This run uses the ASAP7 PDK with modified .lib files. The gates' delay, capacitance and power values were changed, so the results differ from those of the original ASAP7. The other PDK files (.lef, .gds, wire RC) are unchanged.

===== src/rtl/uart_rx_ext.sv =====
// uart_rx_ext -- oversampling UART receiver with optional parity, 1 or 2 stop
// bits, a one-word output holding register with valid/ready handshake, and
// sticky overrun reporting.
//
// Ports
//   i_clk        : single clock, all state on its rising edge
//   i_rst_n      : asynchronous active-low reset
//   i_tick       : one-cycle strobe at OVERSAMPLE x baud rate
//   i_rx         : asynchronous serial line, idle high
//   o_rx_data    : received word, LSB received first
//   o_rx_valid   : o_rx_data and the error flags are valid
//   i_rx_ready   : consumer takes the word when high together with o_rx_valid
//   o_parity_err : parity mismatch for the held word (0 when parity disabled)
//   o_frame_err  : a stop bit was sampled low for the held word
//   o_overrun    : an unaccepted word was overwritten (sticky until a handshake)
module uart_rx_ext #(
    parameter int NB_DATA    = 8,
    parameter int NB_STOP    = 1,
    parameter int OVERSAMPLE = 16,
    parameter int PARITY_EN  = 0,
    parameter int PARITY_ODD = 0
) (
    input  logic               i_clk,
    input  logic               i_rst_n,
    input  logic               i_tick,
    input  logic               i_rx,
    output logic [NB_DATA-1:0] o_rx_data,
    output logic               o_rx_valid,
    input  logic               i_rx_ready,
    output logic               o_parity_err,
    output logic               o_frame_err,
    output logic               o_overrun
);

    localparam int TICK_W = $clog2(OVERSAMPLE);
    localparam int BIT_W  = $clog2(NB_DATA);

    localparam logic [TICK_W-1:0] TICK_HALF      = TICK_W'(OVERSAMPLE / 2 - 1);
    localparam logic [TICK_W-1:0] TICK_LAST      = TICK_W'(OVERSAMPLE - 1);
    localparam logic [BIT_W-1:0]  BIT_LAST_DATA  = BIT_W'(NB_DATA - 1);
    localparam logic [BIT_W-1:0]  BIT_LAST_STOP  = BIT_W'(NB_STOP - 1);
    localparam logic              PARITY_ODD_BIT = (PARITY_ODD != 0);
    localparam logic              PARITY_ON      = (PARITY_EN != 0);

    typedef enum logic [2:0] {
        ST_IDLE   = 3'd0,
        ST_START  = 3'd1,
        ST_DATA   = 3'd2,
        ST_PARITY = 3'd3,
        ST_STOP   = 3'd4
    } state_t;

    state_t               state_reg, state_next;
    logic [TICK_W-1:0]    tick_reg, tick_next;
    logic [BIT_W-1:0]     bit_reg, bit_next;
    logic [NB_DATA-1:0]   shift_reg, shift_next;
    logic                 par_err_reg, par_err_next;
    logic                 frm_err_reg, frm_err_next;
    logic                 done;
    logic [1:0]           sync_reg;
    logic                 rx_s;
    logic                 accept;

    // Two-flop synchronizer; resets to the idle (high) line level so that
    // reset release never looks like a start bit.
    always_ff @(posedge i_clk or negedge i_rst_n) begin
        if (!i_rst_n) begin
            sync_reg <= 2'b11;
        end else begin
            sync_reg <= {sync_reg[0], i_rx};
        end
    end

    assign rx_s = sync_reg[1];

    // Receive state register and datapath registers.
    always_ff @(posedge i_clk or negedge i_rst_n) begin
        if (!i_rst_n) begin
            state_reg   <= ST_IDLE;
            tick_reg    <= '0;
            bit_reg     <= '0;
            shift_reg   <= '0;
            par_err_reg <= 1'b0;
            frm_err_reg <= 1'b0;
        end else begin
            state_reg   <= state_next;
            tick_reg    <= tick_next;
            bit_reg     <= bit_next;
            shift_reg   <= shift_next;
            par_err_reg <= par_err_next;
            frm_err_reg <= frm_err_next;
        end
    end

    // Next-state logic. Every counter advance is gated by i_tick; once the
    // start bit is confirmed at its midpoint, each later sample lands a full
    // bit period later, i.e. mid-bit.
    always_comb begin
        state_next   = state_reg;
        tick_next    = tick_reg;
        bit_next     = bit_reg;
        shift_next   = shift_reg;
        par_err_next = par_err_reg;
        frm_err_next = frm_err_reg;
        done         = 1'b0;

        case (state_reg)
            ST_IDLE: begin
                if (!rx_s) begin
                    state_next = ST_START;
                    tick_next  = '0;
                end
            end

            ST_START: begin
                if (i_tick) begin
                    if (tick_reg == TICK_HALF) begin
                        if (rx_s) begin
                            // Line went back high before mid start bit: glitch.
                            state_next = ST_IDLE;
                        end else begin
                            state_next   = ST_DATA;
                            tick_next    = '0;
                            bit_next     = '0;
                            par_err_next = 1'b0;
                            frm_err_next = 1'b0;
                        end
                    end else begin
                        tick_next = tick_reg + 1'b1;
                    end
                end
            end

            ST_DATA: begin
                if (i_tick) begin
                    if (tick_reg == TICK_LAST) begin
                        tick_next  = '0;
                        shift_next = {rx_s, shift_reg[NB_DATA-1:1]};
                        if (bit_reg == BIT_LAST_DATA) begin
                            bit_next   = '0;
                            state_next = PARITY_ON ? ST_PARITY : ST_STOP;
                        end else begin
                            bit_next = bit_reg + 1'b1;
                        end
                    end else begin
                        tick_next = tick_reg + 1'b1;
                    end
                end
            end

            ST_PARITY: begin
                if (i_tick) begin
                    if (tick_reg == TICK_LAST) begin
                        tick_next    = '0;
                        bit_next     = '0;
                        par_err_next = (^shift_reg) ^ rx_s ^ PARITY_ODD_BIT;
                        state_next   = ST_STOP;
                    end else begin
                        tick_next = tick_reg + 1'b1;
                    end
                end
            end

            ST_STOP: begin
                if (i_tick) begin
                    if (tick_reg == TICK_LAST) begin
                        tick_next = '0;
                        if (!rx_s) begin
                            frm_err_next = 1'b1;
                        end
                        if (bit_reg == BIT_LAST_STOP) begin
                            // Frame ends at the middle of the last stop bit.
                            bit_next   = '0;
                            state_next = ST_IDLE;
                            done       = 1'b1;
                        end else begin
                            bit_next = bit_reg + 1'b1;
                        end
                    end else begin
                        tick_next = tick_reg + 1'b1;
                    end
                end
            end

            default: begin
                state_next = ST_IDLE;
            end
        endcase
    end

    assign accept = o_rx_valid && i_rx_ready;

    // Output holding register. A completion always loads; overrun is raised
    // only when a held word is replaced without being taken, and a handshake
    // without a coincident completion clears both valid and overrun.
    always_ff @(posedge i_clk or negedge i_rst_n) begin
        if (!i_rst_n) begin
            o_rx_data    <= '0;
            o_rx_valid   <= 1'b0;
            o_parity_err <= 1'b0;
            o_frame_err  <= 1'b0;
            o_overrun    <= 1'b0;
        end else if (done) begin
            o_rx_data    <= shift_reg;
            o_parity_err <= par_err_next & PARITY_ON;
            o_frame_err  <= frm_err_next;
            o_rx_valid   <= 1'b1;
            if (o_rx_valid && !i_rx_ready) begin
                o_overrun <= 1'b1;
            end
        end else if (accept) begin
            o_rx_valid <= 1'b0;
            o_overrun  <= 1'b0;
        end
    end

endmodule


===== config.mk =====
export PLATFORM = asap7
export DESIGN_NAME = uart_rx_ext
export DESIGN_NICKNAME = d
export VERILOG_FILES = /design/src/rtl/uart_rx_ext.sv
export SDC_FILE = /design/constraint.sdc
export NUM_CORES = 1
export LEC_CHECK = 0
export BUFFER_PORTS_ARGS = -buffer_cell BUFx4_ASAP7_75t_R
export CAP_MARGIN = 20
export CORE_MARGIN = 1
export CORE_UTILIZATION = 27
export CORNER = TC
export CTS_BUF_LIST = BUFx16f_ASAP7_75t_R
export CTS_CLUSTER_DIAMETER = 5
export CTS_CLUSTER_SIZE = 8
export DETAILED_ROUTE_END_ITERATION = 10
export GPL_TIMING_DRIVEN = 0
export HOLD_SLACK_MARGIN = 5.0
export PLACE_DENSITY = 0.5
export SLEW_MARGIN = 20
export SYNTH_ARGS = -nofsm -noshare
export SYNTH_HDL_FRONTEND = slang
export SYNTH_SLANG_ARGS = --single-unit
export TC_NLDM_LIB_FILES = /design/modified/asap7sc7p5t_AO_RVT_TT_nldm_211120.lib /design/modified/asap7sc7p5t_INVBUF_RVT_TT_nldm_220122.lib /design/modified/asap7sc7p5t_OA_RVT_TT_nldm_211120.lib /design/modified/asap7sc7p5t_SIMPLE_RVT_TT_nldm_211120.lib /design/modified/asap7sc7p5t_SEQ_RVT_TT_nldm_220123.lib

===== constraint.sdc =====
# times in ps, capacitances in fF
create_clock -name i_clk -period 300 [get_ports i_clk]
set_clock_uncertainty 15 [all_clocks]
set_input_delay 0 -clock i_clk [delete_from_list [all_inputs] [get_ports i_clk]]
set_output_delay 0 -clock i_clk [all_outputs]
set_load 1 [all_outputs]

===== asap7_excerpts/config.mk =====
# From asap7/config.mk (excerpt)
# A value set with ?= is a default, which the design's own settings replace.
export DONT_USE_CELLS          = *x1p*_ASAP7* *xp*_ASAP7*
export DONT_USE_CELLS          += SDF* ICG*
export PLACE_DENSITY ?= 0.60
export MIN_ROUTING_LAYER       ?= M2
export MIN_CLK_ROUTING_LAYER   ?= M4
export MAX_ROUTING_LAYER       ?= M7

===== asap7_excerpts/tech.lef =====
# From asap7/lef/asap7_tech_1x_201209.lef (excerpt)
LAYER M1
  TYPE ROUTING ;
  DIRECTION VERTICAL ;
  PITCH 0.036 ;
  WIDTH 0.018 ;
END M1
LAYER M2
  TYPE ROUTING ;
  DIRECTION HORIZONTAL ;
  WIDTH 0.018 ;
  PITCH 0.045 0.036 ;
END M2
LAYER M3
  TYPE ROUTING ;
  DIRECTION VERTICAL ;
  PITCH 0.036 ;
  WIDTH 0.018 ;
END M3
LAYER M4
  TYPE ROUTING ;
  DIRECTION HORIZONTAL ;
  PITCH 0.048 ;
  WIDTH 0.024 ;
END M4
LAYER M5
  TYPE ROUTING ;
  DIRECTION VERTICAL ;
  PITCH 0.048 ;
  WIDTH 0.024 ;
END M5
LAYER M6
  TYPE ROUTING ;
  DIRECTION HORIZONTAL ;
  PITCH 0.064 ;
  WIDTH 0.032 ;
END M6
LAYER M7
  TYPE ROUTING ;
  DIRECTION VERTICAL ;
  PITCH 0.064 ;
  WIDTH 0.032 ;
  TYPE ROUTING ;
  DIRECTION VERTICAL ;
END M7
# From asap7/lef/asap7sc7p5t_28_R_1x_220121a.lef (excerpt)
SITE asap7sc7p5t
  CLASS CORE ;
  SIZE 0.054 BY 0.270 ;
END asap7sc7p5t

===== asap7_excerpts/setRC.tcl =====
# From asap7/setRC.tcl (excerpt)
# kohm/um and fF/um, for estimates until the routed wires are extracted.
set_layer_rc -layer M2 -resistance 4.62311E-02 -capacitance 1.84542E-01
set_layer_rc -layer M3 -resistance 3.63251E-02 -capacitance 1.53955E-01
set_layer_rc -layer M4 -resistance 2.03083E-02 -capacitance 1.89434E-01
set_layer_rc -layer M5 -resistance 1.93005E-02 -capacitance 1.71593E-01
set_layer_rc -layer M6 -resistance 1.18619E-02 -capacitance 1.76146E-01
set_layer_rc -layer M7 -resistance 1.25311E-02 -capacitance 1.47030E-01
set_wire_rc -signal -resistance 3.23151E-02 -capacitance 1.73323E-01
set_wire_rc -clock -resistance 5.13971E-02 -capacitance 1.44549E-01

===== asap7_excerpts/modified/cells.lib =====
/* modified .lib (not the original values) */
/* An excerpt, not the whole library; the values are the modified ones that the flow read. Cells:
   for some kinds of gate, the type with the most instances after synthesis of the first run. It
   also covers part of the worst setup path after synthesis of the first run. Delay tables are given
   for some arcs of that path, cut to the rows and columns near its slews and loads. Further tables
   are examples, with their first few index points only. All files have the units and conditions of
   the first. Everything else is left out. */
/* /design/modified/asap7sc7p5t_AO_RVT_TT_nldm_211120.lib (modified) */
library (asap7sc7p5t_AO_RVT_TT_nldm_211120) {
  delay_model : table_lookup;
  capacitive_load_unit (1,ff);
  leakage_power_unit : "1pW";
  time_unit : "1ps";
  voltage_unit : "1V";
  nom_voltage : 0.7;
  lu_table_template (delay_template_7x7_x1) {
    variable_1 : input_net_transition;
    variable_2 : total_output_net_capacitance;
  }
  cell (AOI21x1_ASAP7_75t_R) {
    area : 0.11664;
    leakage_power () {
      value : 138.385;
    }
    pin (Y) {
      direction : output;
      function : "(!A1 * !B) + (!A2 * !B)";
      timing () {
        related_pin : "A1";
        timing_sense : negative_unate;
        timing_type : combinational;
        cell_rise (delay_template_7x7_x1) {
          index_1 ("20, 40, 80");
          index_2 ("0.36, 0.72");
          values ( \
            "13.7363, 15.9553", \
            "16.9695, 19.6838", \
            "21.3589, 24.9239" \
          );
        }
      }
    }
    pin (A1) {
      direction : input;
      capacitance : 0.845515;
      rise_capacitance : 0.835111;
      fall_capacitance : 0.845515;
    }
    pin (A2) {
      direction : input;
      capacitance : 0.7321;
      rise_capacitance : 0.7321;
      fall_capacitance : 0.731473;
    }
    pin (B) {
      direction : input;
      capacitance : 0.862121;
      rise_capacitance : 0.862121;
      fall_capacitance : 0.860624;
    }
  }
}
/* /design/modified/asap7sc7p5t_INVBUF_RVT_TT_nldm_220122.lib (modified) */
library (asap7sc7p5t_INVBUF_RVT_TT_nldm_211120) {
  lu_table_template (delay_template_7x7_x1) {
    variable_1 : input_net_transition;
    variable_2 : total_output_net_capacitance;
  }
  cell (BUFx2_ASAP7_75t_R) {
    area : 0.0729;
    leakage_power () {
      value : 222.374;
    }
    pin (Y) {
      direction : output;
      function : "A";
    }
    pin (A) {
      direction : input;
      capacitance : 0.523593;
      rise_capacitance : 0.523593;
      fall_capacitance : 0.523545;
    }
  }
  cell (BUFx3_ASAP7_75t_R) {
    area : 0.08748;
    pin (Y) {
      direction : output;
      function : "A";
      timing () {
        related_pin : "A";
        timing_sense : positive_unate;
        timing_type : combinational;
        cell_rise (delay_template_7x7_x1) {
          index_1 ("10, 20");
          index_2 ("1.44, 2.88");
          values ( \
            "17.4502, 19.8932", \
            "20.8073, 23.226" \
          );
        }
      }
    }
    pin (A) {
      direction : input;
      capacitance : 0.616998;
      rise_capacitance : 0.616998;
      fall_capacitance : 0.616975;
    }
  }
  cell (INVx1_ASAP7_75t_R) {
    area : 0.04374;
    leakage_power () {
      value : 53.7167;
    }
    pin (Y) {
      direction : output;
      function : "!A";
      timing () {
        related_pin : "A";
        timing_sense : negative_unate;
        timing_type : combinational;
        cell_rise (delay_template_7x7_x1) {
          index_1 ("5, 10");
          index_2 ("0.72, 1.44");
          values ( \
            "5.87108, 8.36506", \
            "7.39446, 9.87351" \
          );
        }
      }
    }
    pin (A) {
      direction : input;
      capacitance : 0.440149;
      rise_capacitance : 0.440149;
      fall_capacitance : 0.439949;
    }
  }
}
/* /design/modified/asap7sc7p5t_OA_RVT_TT_nldm_211120.lib (modified) */
library (asap7sc7p5t_OA_RVT_TT_nldm_211120) {
  lu_table_template (delay_template_7x7_x1) {
    variable_1 : input_net_transition;
    variable_2 : total_output_net_capacitance;
  }
  power_lut_template (power_template_7x7_x1) {
    variable_1 : input_transition_time;
    variable_2 : total_output_net_capacitance;
  }
  cell (OA21x2_ASAP7_75t_R) {
    area : 0.10206;
    leakage_power () {
      value : 296.963;
    }
    pin (Y) {
      direction : output;
      function : "(A1 * B) + (A2 * B)";
      timing () {
        related_pin : "A1";
        timing_sense : positive_unate;
        timing_type : combinational;
        cell_rise (delay_template_7x7_x1) {
          index_1 ("5, 10");
          index_2 ("1.44, 2.88");
          values ( \
            "17.8797, 21.0058", \
            "19.1689, 22.2929" \
          );
        }
      }
      internal_power () {
        related_pin : "B";
        when : "(!A1 * A2)";
        rise_power (power_template_7x7_x1) {
          index_1 ("5, 10, 20");
          index_2 ("1.44, 2.88");
          values ( \
            "0.24715, 0.259093", \
            "0.241881, 0.253464", \
            "0.235927, 0.241289" \
          );
        }
      }
    }
    pin (A1) {
      direction : input;
      capacitance : 0.410466;
      rise_capacitance : 0.404887;
      fall_capacitance : 0.410466;
    }
    pin (A2) {
      direction : input;
      capacitance : 0.432819;
      rise_capacitance : 0.432104;
      fall_capacitance : 0.432819;
    }
    pin (B) {
      direction : input;
      capacitance : 0.423764;
      rise_capacitance : 0.423764;
      fall_capacitance : 0.418182;
    }
  }
}
/* /design/modified/asap7sc7p5t_SIMPLE_RVT_TT_nldm_211120.lib (modified) */
library (asap7sc7p5t_SIMPLE_RVT_TT_nldm_211120) {
  lu_table_template (delay_template_7x7_x1) {
    variable_1 : input_net_transition;
    variable_2 : total_output_net_capacitance;
  }
  power_lut_template (power_template_7x7_x1) {
    variable_1 : input_transition_time;
    variable_2 : total_output_net_capacitance;
  }
  cell (AND2x2_ASAP7_75t_R) {
    area : 0.08748;
    leakage_power () {
      value : 193.224;
    }
    pin (Y) {
      direction : output;
      function : "(A * B)";
      timing () {
        related_pin : "A";
        timing_sense : positive_unate;
        timing_type : combinational;
        cell_rise (delay_template_7x7_x1) {
          index_1 ("5, 10, 20");
          index_2 ("1.44, 2.88, 5.76");
          values ( \
            "21.9762, 26.0286, 33.0692", \
            "23.3461, 27.3862, 34.454", \
            "25.9569, 29.9901, 37.0399" \
          );
        }
      }
    }
    pin (A) {
      direction : input;
      capacitance : 0.401161;
      rise_capacitance : 0.401161;
      fall_capacitance : 0.390185;
    }
    pin (B) {
      direction : input;
      capacitance : 0.436847;
      rise_capacitance : 0.436601;
      fall_capacitance : 0.436847;
    }
  }
  cell (NAND2x1_ASAP7_75t_R) {
    area : 0.08748;
    leakage_power () {
      value : 139.59;
    }
    pin (Y) {
      direction : output;
      function : "(!A) + (!B)";
      timing () {
        related_pin : "B";
        timing_sense : negative_unate;
        timing_type : combinational;
        cell_rise (delay_template_7x7_x1) {
          index_1 ("20, 40, 80, 160");
          index_2 ("1.44, 2.88, 5.76");
          values ( \
            "20.6393, 27.8613, 42.005", \
            "27.6901, 36.76, 51.4339", \
            "37.7567, 50.0438, 68.7355", \
            "52.0184, 68.9076, 94.8569" \
          );
        }
      }
      internal_power () {
        related_pin : "B";
        rise_power (power_template_7x7_x1) {
          index_1 ("5, 10");
          index_2 ("0.72, 1.44");
          values ( \
            "0.232674, 0.24193", \
            "0.22352, 0.230772" \
          );
        }
      }
    }
    pin (A) {
      direction : input;
      capacitance : 0.821852;
      rise_capacitance : 0.821852;
      fall_capacitance : 0.791796;
    }
    pin (B) {
      direction : input;
      capacitance : 0.821975;
      rise_capacitance : 0.82074;
      fall_capacitance : 0.821975;
    }
  }
  cell (NOR2x1_ASAP7_75t_R) {
    area : 0.08748;
    leakage_power () {
      value : 141.148;
    }
    pin (Y) {
      direction : output;
      function : "(!A * !B)";
    }
    pin (A) {
      direction : input;
      capacitance : 1.02139;
      rise_capacitance : 0.983018;
      fall_capacitance : 1.02139;
    }
    pin (B) {
      direction : input;
      capacitance : 1.03752;
      rise_capacitance : 1.03752;
      fall_capacitance : 1.035;
    }
  }
  cell (NOR3x1_ASAP7_75t_R) {
    area : 0.16038;
    pin (Y) {
      direction : output;
      function : "(!A * !B * !C)";
      timing () {
        related_pin : "C";
        timing_sense : negative_unate;
        timing_type : combinational;
        cell_fall (delay_template_7x7_x1) {
          index_1 ("40, 80");
          index_2 ("2.88, 5.76");
          values ( \
            "35.0177, 45.7531", \
            "47.3813, 61.027" \
          );
        }
      }
    }
    pin (A) {
      direction : input;
      capacitance : 1.34216;
      rise_capacitance : 1.34216;
      fall_capacitance : 1.33902;
    }
    pin (B) {
      direction : input;
      capacitance : 1.30377;
      rise_capacitance : 1.25151;
      fall_capacitance : 1.30377;
    }
    pin (C) {
      direction : input;
      capacitance : 1.2599;
      rise_capacitance : 1.20212;
      fall_capacitance : 1.2599;
    }
  }
  cell (OR3x1_ASAP7_75t_R) {
    area : 0.08748;
    leakage_power () {
      value : 134.35;
    }
    pin (Y) {
      direction : output;
      function : "(A) + (B) + (C)";
      timing () {
        related_pin : "A";
        timing_sense : positive_unate;
        timing_type : combinational;
        cell_rise (delay_template_7x7_x1) {
          index_1 ("5, 10, 20");
          index_2 ("0.72, 1.44, 2.88");
          values ( \
            "12.1073, 14.8921, 20.1844", \
            "13.6322, 16.4118, 21.7124", \
            "16.2484, 19.0347, 24.3412" \
          );
        }
      }
    }
    pin (A) {
      direction : input;
      capacitance : 0.597424;
      rise_capacitance : 0.597424;
      fall_capacitance : 0.595306;
    }
    pin (B) {
      direction : input;
      capacitance : 0.558593;
      rise_capacitance : 0.54716;
      fall_capacitance : 0.558593;
    }
    pin (C) {
      direction : input;
      capacitance : 0.558881;
      rise_capacitance : 0.546383;
      fall_capacitance : 0.558881;
    }
  }
  cell (TIEHIx1_ASAP7_75t_R) {
    area : 0.04374;
    leakage_power () {
      value : 1.08727;
    }
    pin (H) {
      direction : output;
      function : "1";
    }
  }
  cell (XNOR2x2_ASAP7_75t_R) {
    area : 0.16038;
    leakage_power () {
      value : 231.806;
    }
    pin (Y) {
      direction : output;
      function : "(A * B) + (!A * !B)";
      timing () {
        related_pin : "A";
        timing_sense : positive_unate;
        timing_type : combinational;
        when : "B";
        cell_rise (delay_template_7x7_x1) {
          index_1 ("5, 10, 20");
          index_2 ("1.44, 2.88, 5.76");
          values ( \
            "31.9521, 37.3444, 46.6048", \
            "33.6367, 39.0284, 48.2907", \
            "36.917, 42.2908, 51.5186" \
          );
        }
      }
    }
    pin (A) {
      direction : input;
      capacitance : 0.690585;
      rise_capacitance : 0.687559;
      fall_capacitance : 0.690585;
    }
    pin (B) {
      direction : input;
      capacitance : 0.667647;
      rise_capacitance : 0.667647;
      fall_capacitance : 0.593397;
    }
  }
}
/* /design/modified/asap7sc7p5t_SEQ_RVT_TT_nldm_220123.lib (modified) */
library (asap7sc7p5t_SEQ_RVT_TT_nldm_220123) {
  lu_table_template (delay_template_7x7) {
    variable_1 : input_net_transition;
    variable_2 : total_output_net_capacitance;
  }
  power_lut_template (passive_power_template_7x1) {
    variable_1 : input_transition_time;
  }
  cell (DFFASRHQNx1_ASAP7_75t_R) {
    area : 0.37908;
    leakage_power () {
      value : 479.001;
    }
    pin (QN) {
      direction : output;
      function : "IQN";
      timing () {
        related_pin : "CLK";
        timing_sense : non_unate;
        timing_type : rising_edge;
        cell_rise (delay_template_7x7) {
          index_1 ("5, 10");
          index_2 ("2.88, 5.76, 11.52");
          values ( \
            "67.6017, 82.273, 107.522", \
            "69.3996, 84.0719, 109.322" \
          );
        }
      }
    }
    pin (CLK) {
      direction : input;
      capacitance : 0.462899;
      rise_capacitance : 0.462899;
      fall_capacitance : 0.461096;
      internal_power () {
        when : "(!D * !RESETN * !SETN * !QN)";
        rise_power (passive_power_template_7x1) {
          index_1 ("5, 10");
          values ( \
            "0.352458, 0.348623" \
          );
        }
      }
    }
    pin (D) {
      direction : input;
      capacitance : 0.561679;
      rise_capacitance : 0.561679;
      fall_capacitance : 0.558755;
    }
    pin (RESETN) {
      direction : input;
      capacitance : 0.73979;
      rise_capacitance : 0.73979;
      fall_capacitance : 0.737324;
    }
    pin (SETN) {
      direction : input;
      capacitance : 1.07945;
      rise_capacitance : 1.07724;
      fall_capacitance : 1.07945;
    }
    ff (IQN,IQNN) {
      clear : "!SETN";
      clocked_on : "CLK";
      next_state : "!D";
      preset : "!RESETN";
    }
  }
}

(results with the modified .lib)
**Word-level counts from Yosys, hierarchy flattened**

Index checks and enable logic that the tools add are counted.

- Add/subtract/negate cells: 2
- Eq/ne operators: 21
- Mux-type cells: 46
- Reduce and logical (&&, ||, !) cells: 14

Operators with widths:

| cell | number |
|---|---|
| 3-bit 2-to-1 mux | 22 |
| 2-bit inequality test (second input constant) | 12 |
| 4-bit 2-to-1 mux | 5 |
| 3-bit one-hot mux with 5 select lines | 1 |
| 1-bit 2-to-1 mux | 14 |
| 3-bit one-hot mux with 4 select lines | 1 |
| 4-bit one-hot mux with 3 select lines | 1 |
| 11-bit AND reduction | 1 |
| 10-bit AND reduction | 1 |
| 3-bit by 2-bit equality test with 1-bit output (second input constant) | 2 |
| 3-bit equality test (second input constant) | 2 |
| 3-bit zero test | 2 |
| 3-bit AND reduction | 2 |
| 4-bit by 1-bit adder with 4-bit output (second input constant) | 1 |
| 4-bit by 3-bit equality test with 1-bit output (second input constant) | 1 |
| 4-bit equality test (second input constant) | 1 |
| 2-bit by 1-bit inequality test with 1-bit output (second input constant) | 2 |
| 4-bit nonzero test | 1 |
| 3-bit by 1-bit adder with 3-bit output (second input constant) | 1 |
| 3-bit by 1-bit equality test with 1-bit output (second input constant) | 1 |
| 3-bit nonzero test | 1 |
| 3-bit OR reduction | 1 |
| 1-bit logical AND | 2 |
| 2-bit 2-to-1 mux | 1 |
| 4 further kinds | 4 |

- Register bits: 32
- Bits of input ports: 5
- Output and inout bits: 12
- Word-level logic and storage cells: 93

**Depth between registers and ports, before layout**

Gate-level depths: netlist of the first run.

- Depth after elaboration: 7
- Mapped depth: 9
- Gate-level depth less buffers: 6

**Least setup slack after synthesis of the first run**

No wires, ideal clock.

- Kind: reg2reg
- Start point: register tick_reg[0]
- End point: register bit_reg[1]
- Library setup time: 19.2 ps
- Data arrival time: 290.7 ps
- Required time: 265.8 ps
- Path slack: -24.9 ps
- Stages on the path, launching flop included: 8
- Buffers on the path: 1
- Clock period less this slack: 324.9 ps
- Path through: DFFASRHQNx1 NOR3x1 NAND2x1 AO221x2 AOI22x1 AOI21x1 AO21x1 BUFx3

- Cells in the longest elaborated chain, start to end: 3
- Elaborated cells on any way between the ends: 7
- Those cells by class: eq/ne (6); reduce/logical (1)

Ends and longest elaborated chain:

| element | line | text |
|---|---|---|
| start, declared | 54 | `logic [TICK_W-1:0] tick_reg, tick_next;` |
| start signal, assigned | 87 | `tick_reg <= tick_next;` |
| 4-bit equality test or 4-bit by 3-bit equality test with 1-bit output (tied branches) | -- |  |
| 2-bit inequality test (no source line) | -- |  |
| 10-bit AND reduction (no source line) (*) | -- |  |
| end signal, assigned | 88 | `bit_reg <= bit_next;` |
| end, declared | 55 | `logic [BIT_W-1:0] bit_reg, bit_next;` |

Every way passes the cells marked *; elsewhere a longest branch is shown, timed or not.
A chain may end at the register's enable or synchronous reset.

**Worst setup path in the final report of the first run**

- Start point: register tick_reg[2]
- End point: register bit_reg[2]

The elaborated chain is that of the path after synthesis.

**Cells and area after synthesis of the first run, for the excerpt's cell types**

Instances and area:

| cell | number | area (sq um) |
|---|---|---|
| DFFASRHQNx1 | 32 | 12.131 |
| INVx1 | 23 | 1.006 |
| BUFx2 | 22 | 1.604 |
| NAND2x1 | 20 | 1.750 |
| OA21x2 | 18 | 1.837 |
| AND2x2 | 16 | 1.400 |
| AOI21x1 | 11 | 1.283 |
| NOR2x1 | 7 | 0.612 |
| OR3x1 | 7 | 0.612 |
| NOR3x1 | 2 | 0.321 |
| XNOR2x2 | 1 | 0.160 |
| BUFx3 | 1 | 0.087 |
| TIEHIx1 | 1 | 0.044 |
| other types (19) | 48 | 5.132 |
| total | 209 | 27.979 |

**Worst setup path after synthesis of the first run, arc by arc**

No wires, ideal clock.

- Kind: reg2reg
- Clock arrival at the launching flip-flop: 0.0 ps

Arcs:

| cell | pins | transitions | input transition (ps) | output load (fF) | arc delay (ps) |
|---|---|---|---|---|---|
| DFFASRHQNx1 | CLK->QN | rise->rise | 0.0 | 3.98 | 71.4 |
| NOR3x1 | C->Y | rise->fall | 50.4 | 4.29 | 43.9 |
| NAND2x1 | B->Y | fall->rise | 50.8 | 1.88 | 33.5 |
| AO221x2 | A1->Y | rise->rise | 37.3 | 2.47 | 54.0 |
| AOI22x1 | A2->Y | rise->fall | 24.0 | 4.25 | 29.6 |
| AOI21x1 | A1->Y | fall->rise | 45.7 | 0.43 | 18.1 |
| AO21x1 | B->Y | rise->rise | 24.7 | 0.62 | 23.0 |
| BUFx3 | A->Y | rise->rise | 13.8 | 0.56 | 17.2 |

- Data arrival time: 290.7 ps
- Required time: 265.8 ps
- Path slack: -24.9 ps

(results with the modified .lib)
==> key figures, run 1 <==
Setup path
  – CP startpoint kind: flop
  – Crit end category: flop
  – Worst-path maximum fanout: 6
  – WP data arrival: about 310 ps
  – WP data required: around 310 ps
  – CP Class: reg2reg
  – Reg2Reg Depth: 5

Flow run
  – Max capacitance violation total: 0

Synthesis
  – Post-synthesis cell type count: 32
  – Ys Warns: 1
  – Sequential-to-total area share from yosys stat: 0.434
  – Synth area leader: DFFASRHQNx1
  – Area share of the largest cell type after synthesis: 0.434
  – Mapped Avg Cell Area: between 0.1 and 0.15 µm²
  – Cells after synthesis: around 210
  – Top cells by area, synth: DFFASRHQNx1 (43%), OA21x2 (6.6%), NAND2x1 (6.3%)
  – Post-synth top flop: DFFASRHQNx1
  – Cell area after synthesis: around 28 µm²
  – Yosys reg bits: 32
  – Async set or reset register ratio after synthesis: 1.00

Place
  – Gpl congestion: about 0.51
  – Placed cell area: 33.0 µm²
  – DPL Wire Length: between 300 and 400 µm
  – Worst slack, placed: -44.4 ps
  – Port bufs: 14

Die
  – Die area: about 150 µm²
  – Chip Height: approximately 12 µm
  – Chip width: between 10 and 15 µm
  – Initial core utilization: 0.276
  – Top-Level Pins: 17
  – Core Box Area: roughly 100 µm²
  – Core Rows: 37

Timing
  – F_max: 3270 MHz
  – Setup_tns: -6.17 ps
  – Final Max Tran Viols: 0
  – Final Cycle Share: 1.02
  – Setup violations, final: 2
  – Clock period minus worst slack: between 300 and 400 ps
  – Max-slew headroom: 0.525
  – Final Hold Violating Endpoints: 0
  – Worst slew pin tran: roughly 150 ps
  – Setup ws final: -5.73 ps
  – RSZ-0062 raised after global routing: true

Drt
  – Initial DRC Count: 33
  – Routed Antenna Nets: 0
  – WL M4: ~27 µm
  – M3 WL: approximately 260 µm
  – DR vias/cell: between 5 and 6
  – Routed len/inst: between 1 and 1.5 µm
  – Total Wirelength: 501 µm
  – DR vias: around 2.0k
  – Drc violations: 0
  – Length of routed wiring on M2: a little over 200 µm
  – DRT Pass-1 Iters: 4

Global routing
  – All-layer global routing usage: 0.0442
  – Largest net degree at the start of global routing: 33
  – Vias in the first global route: 1903
  – Wire length of the first global-routing pass: between 800 and 900 µm
  – Overflow after GRT: 0

Finish
  – Share of layout cells above drive strength 1: 0.413
  – Ant diodes: 0
  – Layout Nets: 290
  – Cell area after layout: 37.4 µm²
  – Final core occ: 0.369
  – Commonest non-fill, non-tap cells in the layout: DFFASRHQNx1 (32), TIEHIx1 (32), BUFx2 (26), INVx1 (23), NAND2x1 (19)
  – Layout Area Growth over Synthesis: 33.6%

Power
  – Max VDD drop: between 6000 and 7000 µV
  – Sw frac: 0.272
  – Comb pwr share: 0.444
  – Power, Total: between 0.7 and 0.8 mW
  – Sw power: around 0.2 mW
  – PD cells: a little over 20000 nW/µm²
  – Clock Power Share: 0.309
  – Leakage: 49.3 nW
  – Internal: between 0.5 and 0.6 mW
  – Sequential power share: 0.247

Outcome
  – Status: complete, but fails checks
  – Violated checks: negative setup slack

Clock tree
  – TritonCTS buffer count: 5
  – Skew-Pair Late Insertion Delay: between 40 and 50 ps
  – Clk sink count: 32
  – Clock transition at path regs: 10 ps
  – CTS Root Cell: BUFx16f
  – Max clock buf depth: 2
  – CTS tree: built
  – H-tree depth: 2

Min path
  – WHS Path Cells: 4
  – Worst hold path type: in2reg
repair_timing:
action | 4_1_cts | 5_1_grt
setup buffers | 15 | 3
gates resized for setup | 6 | 2
hold endpoints to repair | 35 | 1
hold buffers | 9 | 1
cloned | 0 | 0
setup endpoints to repair | 15 | 15
pin swaps | 8 | 10
worst max-delay path, cell delays in order, from the launching register on:
cell and delay (ps):
DFFASRHQNx1 72, OR5x1 51, AO221x2 52, AOI22x1 38, AND4x1 41, OR2x2 18
layout make-up:
type | instances | area [µm²]
fill | 522 | 64.0
clock buffer | 6 | 1.92
tie | 33 | 1.44
timing repair buffer | 42 | 3.82
buffer | 23 | 2.13
inverter | 24 | 1.11
clock inverter | 2 | 0.102
multi-input combinational | 124 | 12.6
tap | 74 | 2.16
sequential | 32 | 12.1
cell usage after synthesis, types with 2 or more instances:
master and count:
NOR2x1 7, OR3x1 7, AND3x1 11, AND2x2 16, OA21x2 18, OR2x2 2
AO21x1 10, AO32x1 2, OAI21x1 4, AOI21x1 11, BUFx2 22, OA211x2 2
BUFx6f 4, OR4x1 2, NAND2x1 20, DFFASRHQNx1 32, INVx1 23, NOR3x1 2
metrics by stage:
stage | hold WS [ps] | cells
floorplan | -42.7 | 240
global placement | -2.24 | 328
detailed placement | -2.04 | 328
CTS | 5.48 | 360
global route | 6.55 | 360
finish | 6.22 | 360
power groups by stage:
stage	logic, mW	registers (mW)	clock network [mW]
2_1_floorplan	0.260	0.190	0
3_3_place_gp	0.291	0.193	0
3_5_place_dp	0.292	0.193	0
4_1_cts	0.340	0.186	0.237
5_1_grt	0.353	0.188	0.242
6_report	0.336	0.187	0.234
kinds of logic after synthesis:
logic type / share of synthesized area
compound gates: 0.203
xor+xnor: 0.00573
buf+inv: 0.120
flops: 0.434
other cells: 0.00313
simple gates: 0.234
worst paths after layout:
path | startpoint | to | slack (ps)
worst min register to register | sync_reg[0]$_DFF_PN1_ | sync_reg[1]$_DFF_PN1_ | 32
worst max register to register | tick_reg[2]$_DFFE_PN0P_ | bit_reg[2]$_DFFE_PN0P_ | -6
min in group asynchronous | i_rst_n | o_rx_data[0]$_DFFE_PN0P_ | 7
worst min-delay path | i_rx | sync_reg[0]$_DFF_PN1_ | 6
worst max-delay path | tick_reg[2]$_DFFE_PN0P_ | bit_reg[2]$_DFFE_PN0P_ | -6
max in group asynchronous | i_rst_n | sync_reg[0]$_DFF_PN1_ | 188
per-layer routing:
metal  GRT usage  vias to the layer above  share of wire
M1             -                      789              -
M2         0.100                     1137           0.41
M3        0.0895                       62           0.51
M4        0.0142                       14          0.054
M5        0.0119                        0          0.018
M6             0                        0              0
M7             0                        -              0
No activity file was read; power rests on OpenSTA's default activity.
==> run 2: changes to the inputs <==
--- a/config.mk
+++ b/config.mk
@@ -17,6 +17,8 @@
 export GPL_TIMING_DRIVEN = 0
 export HOLD_SLACK_MARGIN = 5.0
 export PLACE_DENSITY = 0.5
+export SETUP_SLACK_MARGIN = 10.0
+export SKIP_LAST_GASP = 1
 export SLEW_MARGIN = 20
 export SYNTH_ARGS = -nofsm -noshare
 export SYNTH_HDL_FRONTEND = slang
==> constraint.sdc (replaced) <==
# times in ps, capacitances in fF
create_clock -name i_clk -period 280 [get_ports i_clk]
set_clock_uncertainty 15 [all_clocks]
set_input_delay 0 -clock i_clk [delete_from_list [all_inputs] [get_ports i_clk]]
set_output_delay 0 -clock i_clk [all_outputs]
set_load 1 [all_outputs]
(results with the modified .lib)
==> key figures, run 2 (synthesis gave the netlist of run 1 again) <==
Timing
  – F_max: 3380 MHz (was 3270 MHz)
  – Setup_tns: -157 ps (was -6.17 ps)
  – Clock period minus worst slack: 296 ps (was 306 ps)
  – Setup violations, final: 17 (was 2)
  – Final Cycle Share: 1.06 (was 1.02)
  – Setup ws final: -15.7 ps (was -5.73 ps)
  – Max-slew headroom: 0.543 (was 0.525)
  – RSZ-0062 raised after global routing: true (unchanged)
  – Worst slew pin tran: 146 ps (was 152 ps)
  – Final Max Tran Viols: 0 (unchanged)
  – Final Hold Violating Endpoints: 0 (unchanged)
  – Final Hold Slack: 6.87 ps (was 6.22 ps)

Die
  – Die area: 148 µm² (unchanged)
  – Core Box Area: 101 µm² (unchanged)
  – Top-Level Pins: 17 (unchanged)
  – Chip width: 12.2 µm (unchanged)
  – Chip Height: 12.2 µm (unchanged)
  – Initial core utilization: 0.276 (unchanged)
  – Core Rows: 37 (unchanged)

Drt
  – Routed Antenna Nets: 0 (unchanged)
  – Total Wirelength: 542 µm (was 501 µm)
  – M3 WL: 285 µm (was 257 µm)
  – DR vias/cell: 5.51 (was 5.56)
  – Initial DRC Count: 6 (was 33)
  – Length of routed wiring on M2: 213 µm (was 207 µm)
  – WL M4: 32 µm (was 27 µm)
  – DR vias: 2000 (was 2002)
  – Top sig layer: M5 (unchanged)
  – Drc violations: 0 (unchanged)
  – DRT Pass-1 Iters: 3 (was 4)
  – Routed len/inst: 1.49 µm (was 1.39 µm)

Finish
  – Layout Area Growth over Synthesis: 42.6% (was 33.6%)
  – Fillers: 479 (was 522)
  – Layout Nets: 293 (was 290)
  – Commonest non-fill, non-tap cells in the layout: DFFASRHQNx1 (32), TIEHIx1 (32), BUFx3 (27), INVx1 (21), OA21x2 (18) (was DFFASRHQNx1 (32), TIEHIx1 (32), BUFx2 (26), INVx1 (23), NAND2x1 (19))
  – Cell area after layout: 39.9 µm² (was 37.4 µm²)
  – Share of layout cells above drive strength 1: 0.464 (was 0.413)
  – Final core occ: 0.393 (was 0.369)
  – Ant diodes: 0 (unchanged)
  – Post-Layout Cell Count: 363 (was 360)

Clock tree
  – CTS tree: built (unchanged)
  – Clk sink count: 32 (unchanged)
  – TritonCTS buffer count: 5 (unchanged)
  – Clock transition at path regs: 11 ps (was 10 ps)
  – Max clock buf depth: 2 (unchanged)
  – CTS Root Cell: BUFx16f (unchanged)
  – H-tree depth: 2 (unchanged)
  – Skew-Pair Late Insertion Delay: 40 ps (was 41 ps)

Power
  – PD cells: 20500 nW/µm² (was 20200 nW/µm²)
  – Power, Total: 0.819 mW (was 0.757 mW)
  – Max VDD drop: 7220 µV (was 6720 µV)
  – Leakage: 57.2 nW (was 49.3 nW)

Global routing
  – All-layer global routing usage: 0.0443 (was 0.0442)
  – Wire length of the first global-routing pass: 862 µm (was 861 µm)
  – Largest net degree at the start of global routing: 33 (unchanged)
  – Vias in the first global route: 1900 (was 1903)
  – Overflow after GRT: 0 (unchanged)

Outcome
  – Status: complete, but fails checks (unchanged)
  – Violated checks: negative setup slack (unchanged)

Place
  – Port bufs: 14 (unchanged)
  – Inst Count DP: 328 (unchanged)
  – Placed cell area: 33.1 µm² (was 33.0 µm²)
  – DPL Wire Length: 338 µm (was 346 µm)
  – Worst slack, placed: -64.8 ps (was -44.4 ps)
  – Gpl congestion: 0.497 (was 0.507)

Setup path
  – CP startpoint kind: flop (unchanged)
  – Worst setup path endpoint: bit_reg[2]$_DFFE_PN0P_ (unchanged)
  – Reg2Reg Depth: 5 (unchanged)
  – RR Startpoint: tick_reg[2]$_DFFE_PN0P_ (unchanged)
  – Worst reg2reg endpoint: bit_reg[2]$_DFFE_PN0P_ (unchanged)
  – CP Class: reg2reg (unchanged)
  – Crit end category: flop (unchanged)
  – WP data required: 287 ps (was 307 ps)
  – WP data arrival: 303 ps (was 313 ps)
  – Worst-path maximum fanout: 3 (was 6)
  – Reg-to-reg slack, setup: -16 ps (was -6 ps)
  – CP startpoint: tick_reg[2]$_DFFE_PN0P_ (unchanged)

Flow run
  – Max capacitance violation total: 0 (unchanged)

Min path
  – Worst hold path type: in2reg (unchanged)
## run 2: cell count changes in the layout (fill, tap and decap cells not counted), sizes merged
cell     before  now
CKINVDC       0    1
BUF          71   73
## run 2: metal layers
layer	up-vias	global-route usage
M1	795	-
M2	1134	0.0995
M3	59	0.0906
M4	12	0.0139
M5	0	0.0122
M6	0	0
M7	-	0
## run 2: worst min path at each step
stage                        from                    end  slack [ps]  depth (start not counted)
final                        i_rx  sync_reg[0]$_DFF_PN1_           7                          4
after global routing         i_rx  sync_reg[0]$_DFF_PN1_           7                          4
after CTS                    i_rx  sync_reg[0]$_DFF_PN1_           5                          4
after detailed placement     i_rx  sync_reg[0]$_DFF_PN1_          -2                          1
after global placement       i_rx  sync_reg[0]$_DFF_PN1_          -2                          1
after floorplan           i_rst_n  sync_reg[0]$_DFF_PN1_         -43                          0
## run 2: layout make-up
class | instances | area (µm²) | area share
Tie cell | 33 | 1.44 | 0.0362
Multi-Input combinational cell | 124 | 13.8 | 0.346
Buffer | 9 | 1.36 | 0.0340
Sequential cell | 32 | 12.1 | 0.304
Inverter | 24 | 1.12 | 0.0281
Tap cell | 74 | 2.16 | 0.0541
Clock inverter | 3 | 0.467 | 0.0117
Clock buffer | 5 | 1.60 | 0.0402
Timing Repair Buffer | 59 | 5.83 | 0.146
## run 2: power breakdown
group	leakage, nW	internal (mW)	switching (mW)
logic	43.7	0.243	0.149
clock network	4.48	0.163	0.0638
registers	8.98	0.182	0.0187
total	57.2	0.588	0.231
## run 2: critical path: stages (launching register included)
cell and delay (ps):
DFFASRHQNx1 73, OR5x1 50, AO221x2 50, AOI22x1 32, AND4x1 40, OR2x2 18
## run 2: repair_timing
action	4_1_cts	5_1_grt
setup buffers	25	10
hold buffers	10	0
gates resized for setup	9	30
gates cloned	0	1
hold endpoints to repair	37	0
pin swaps	21	17
endpoints found under the setup margin	27	26
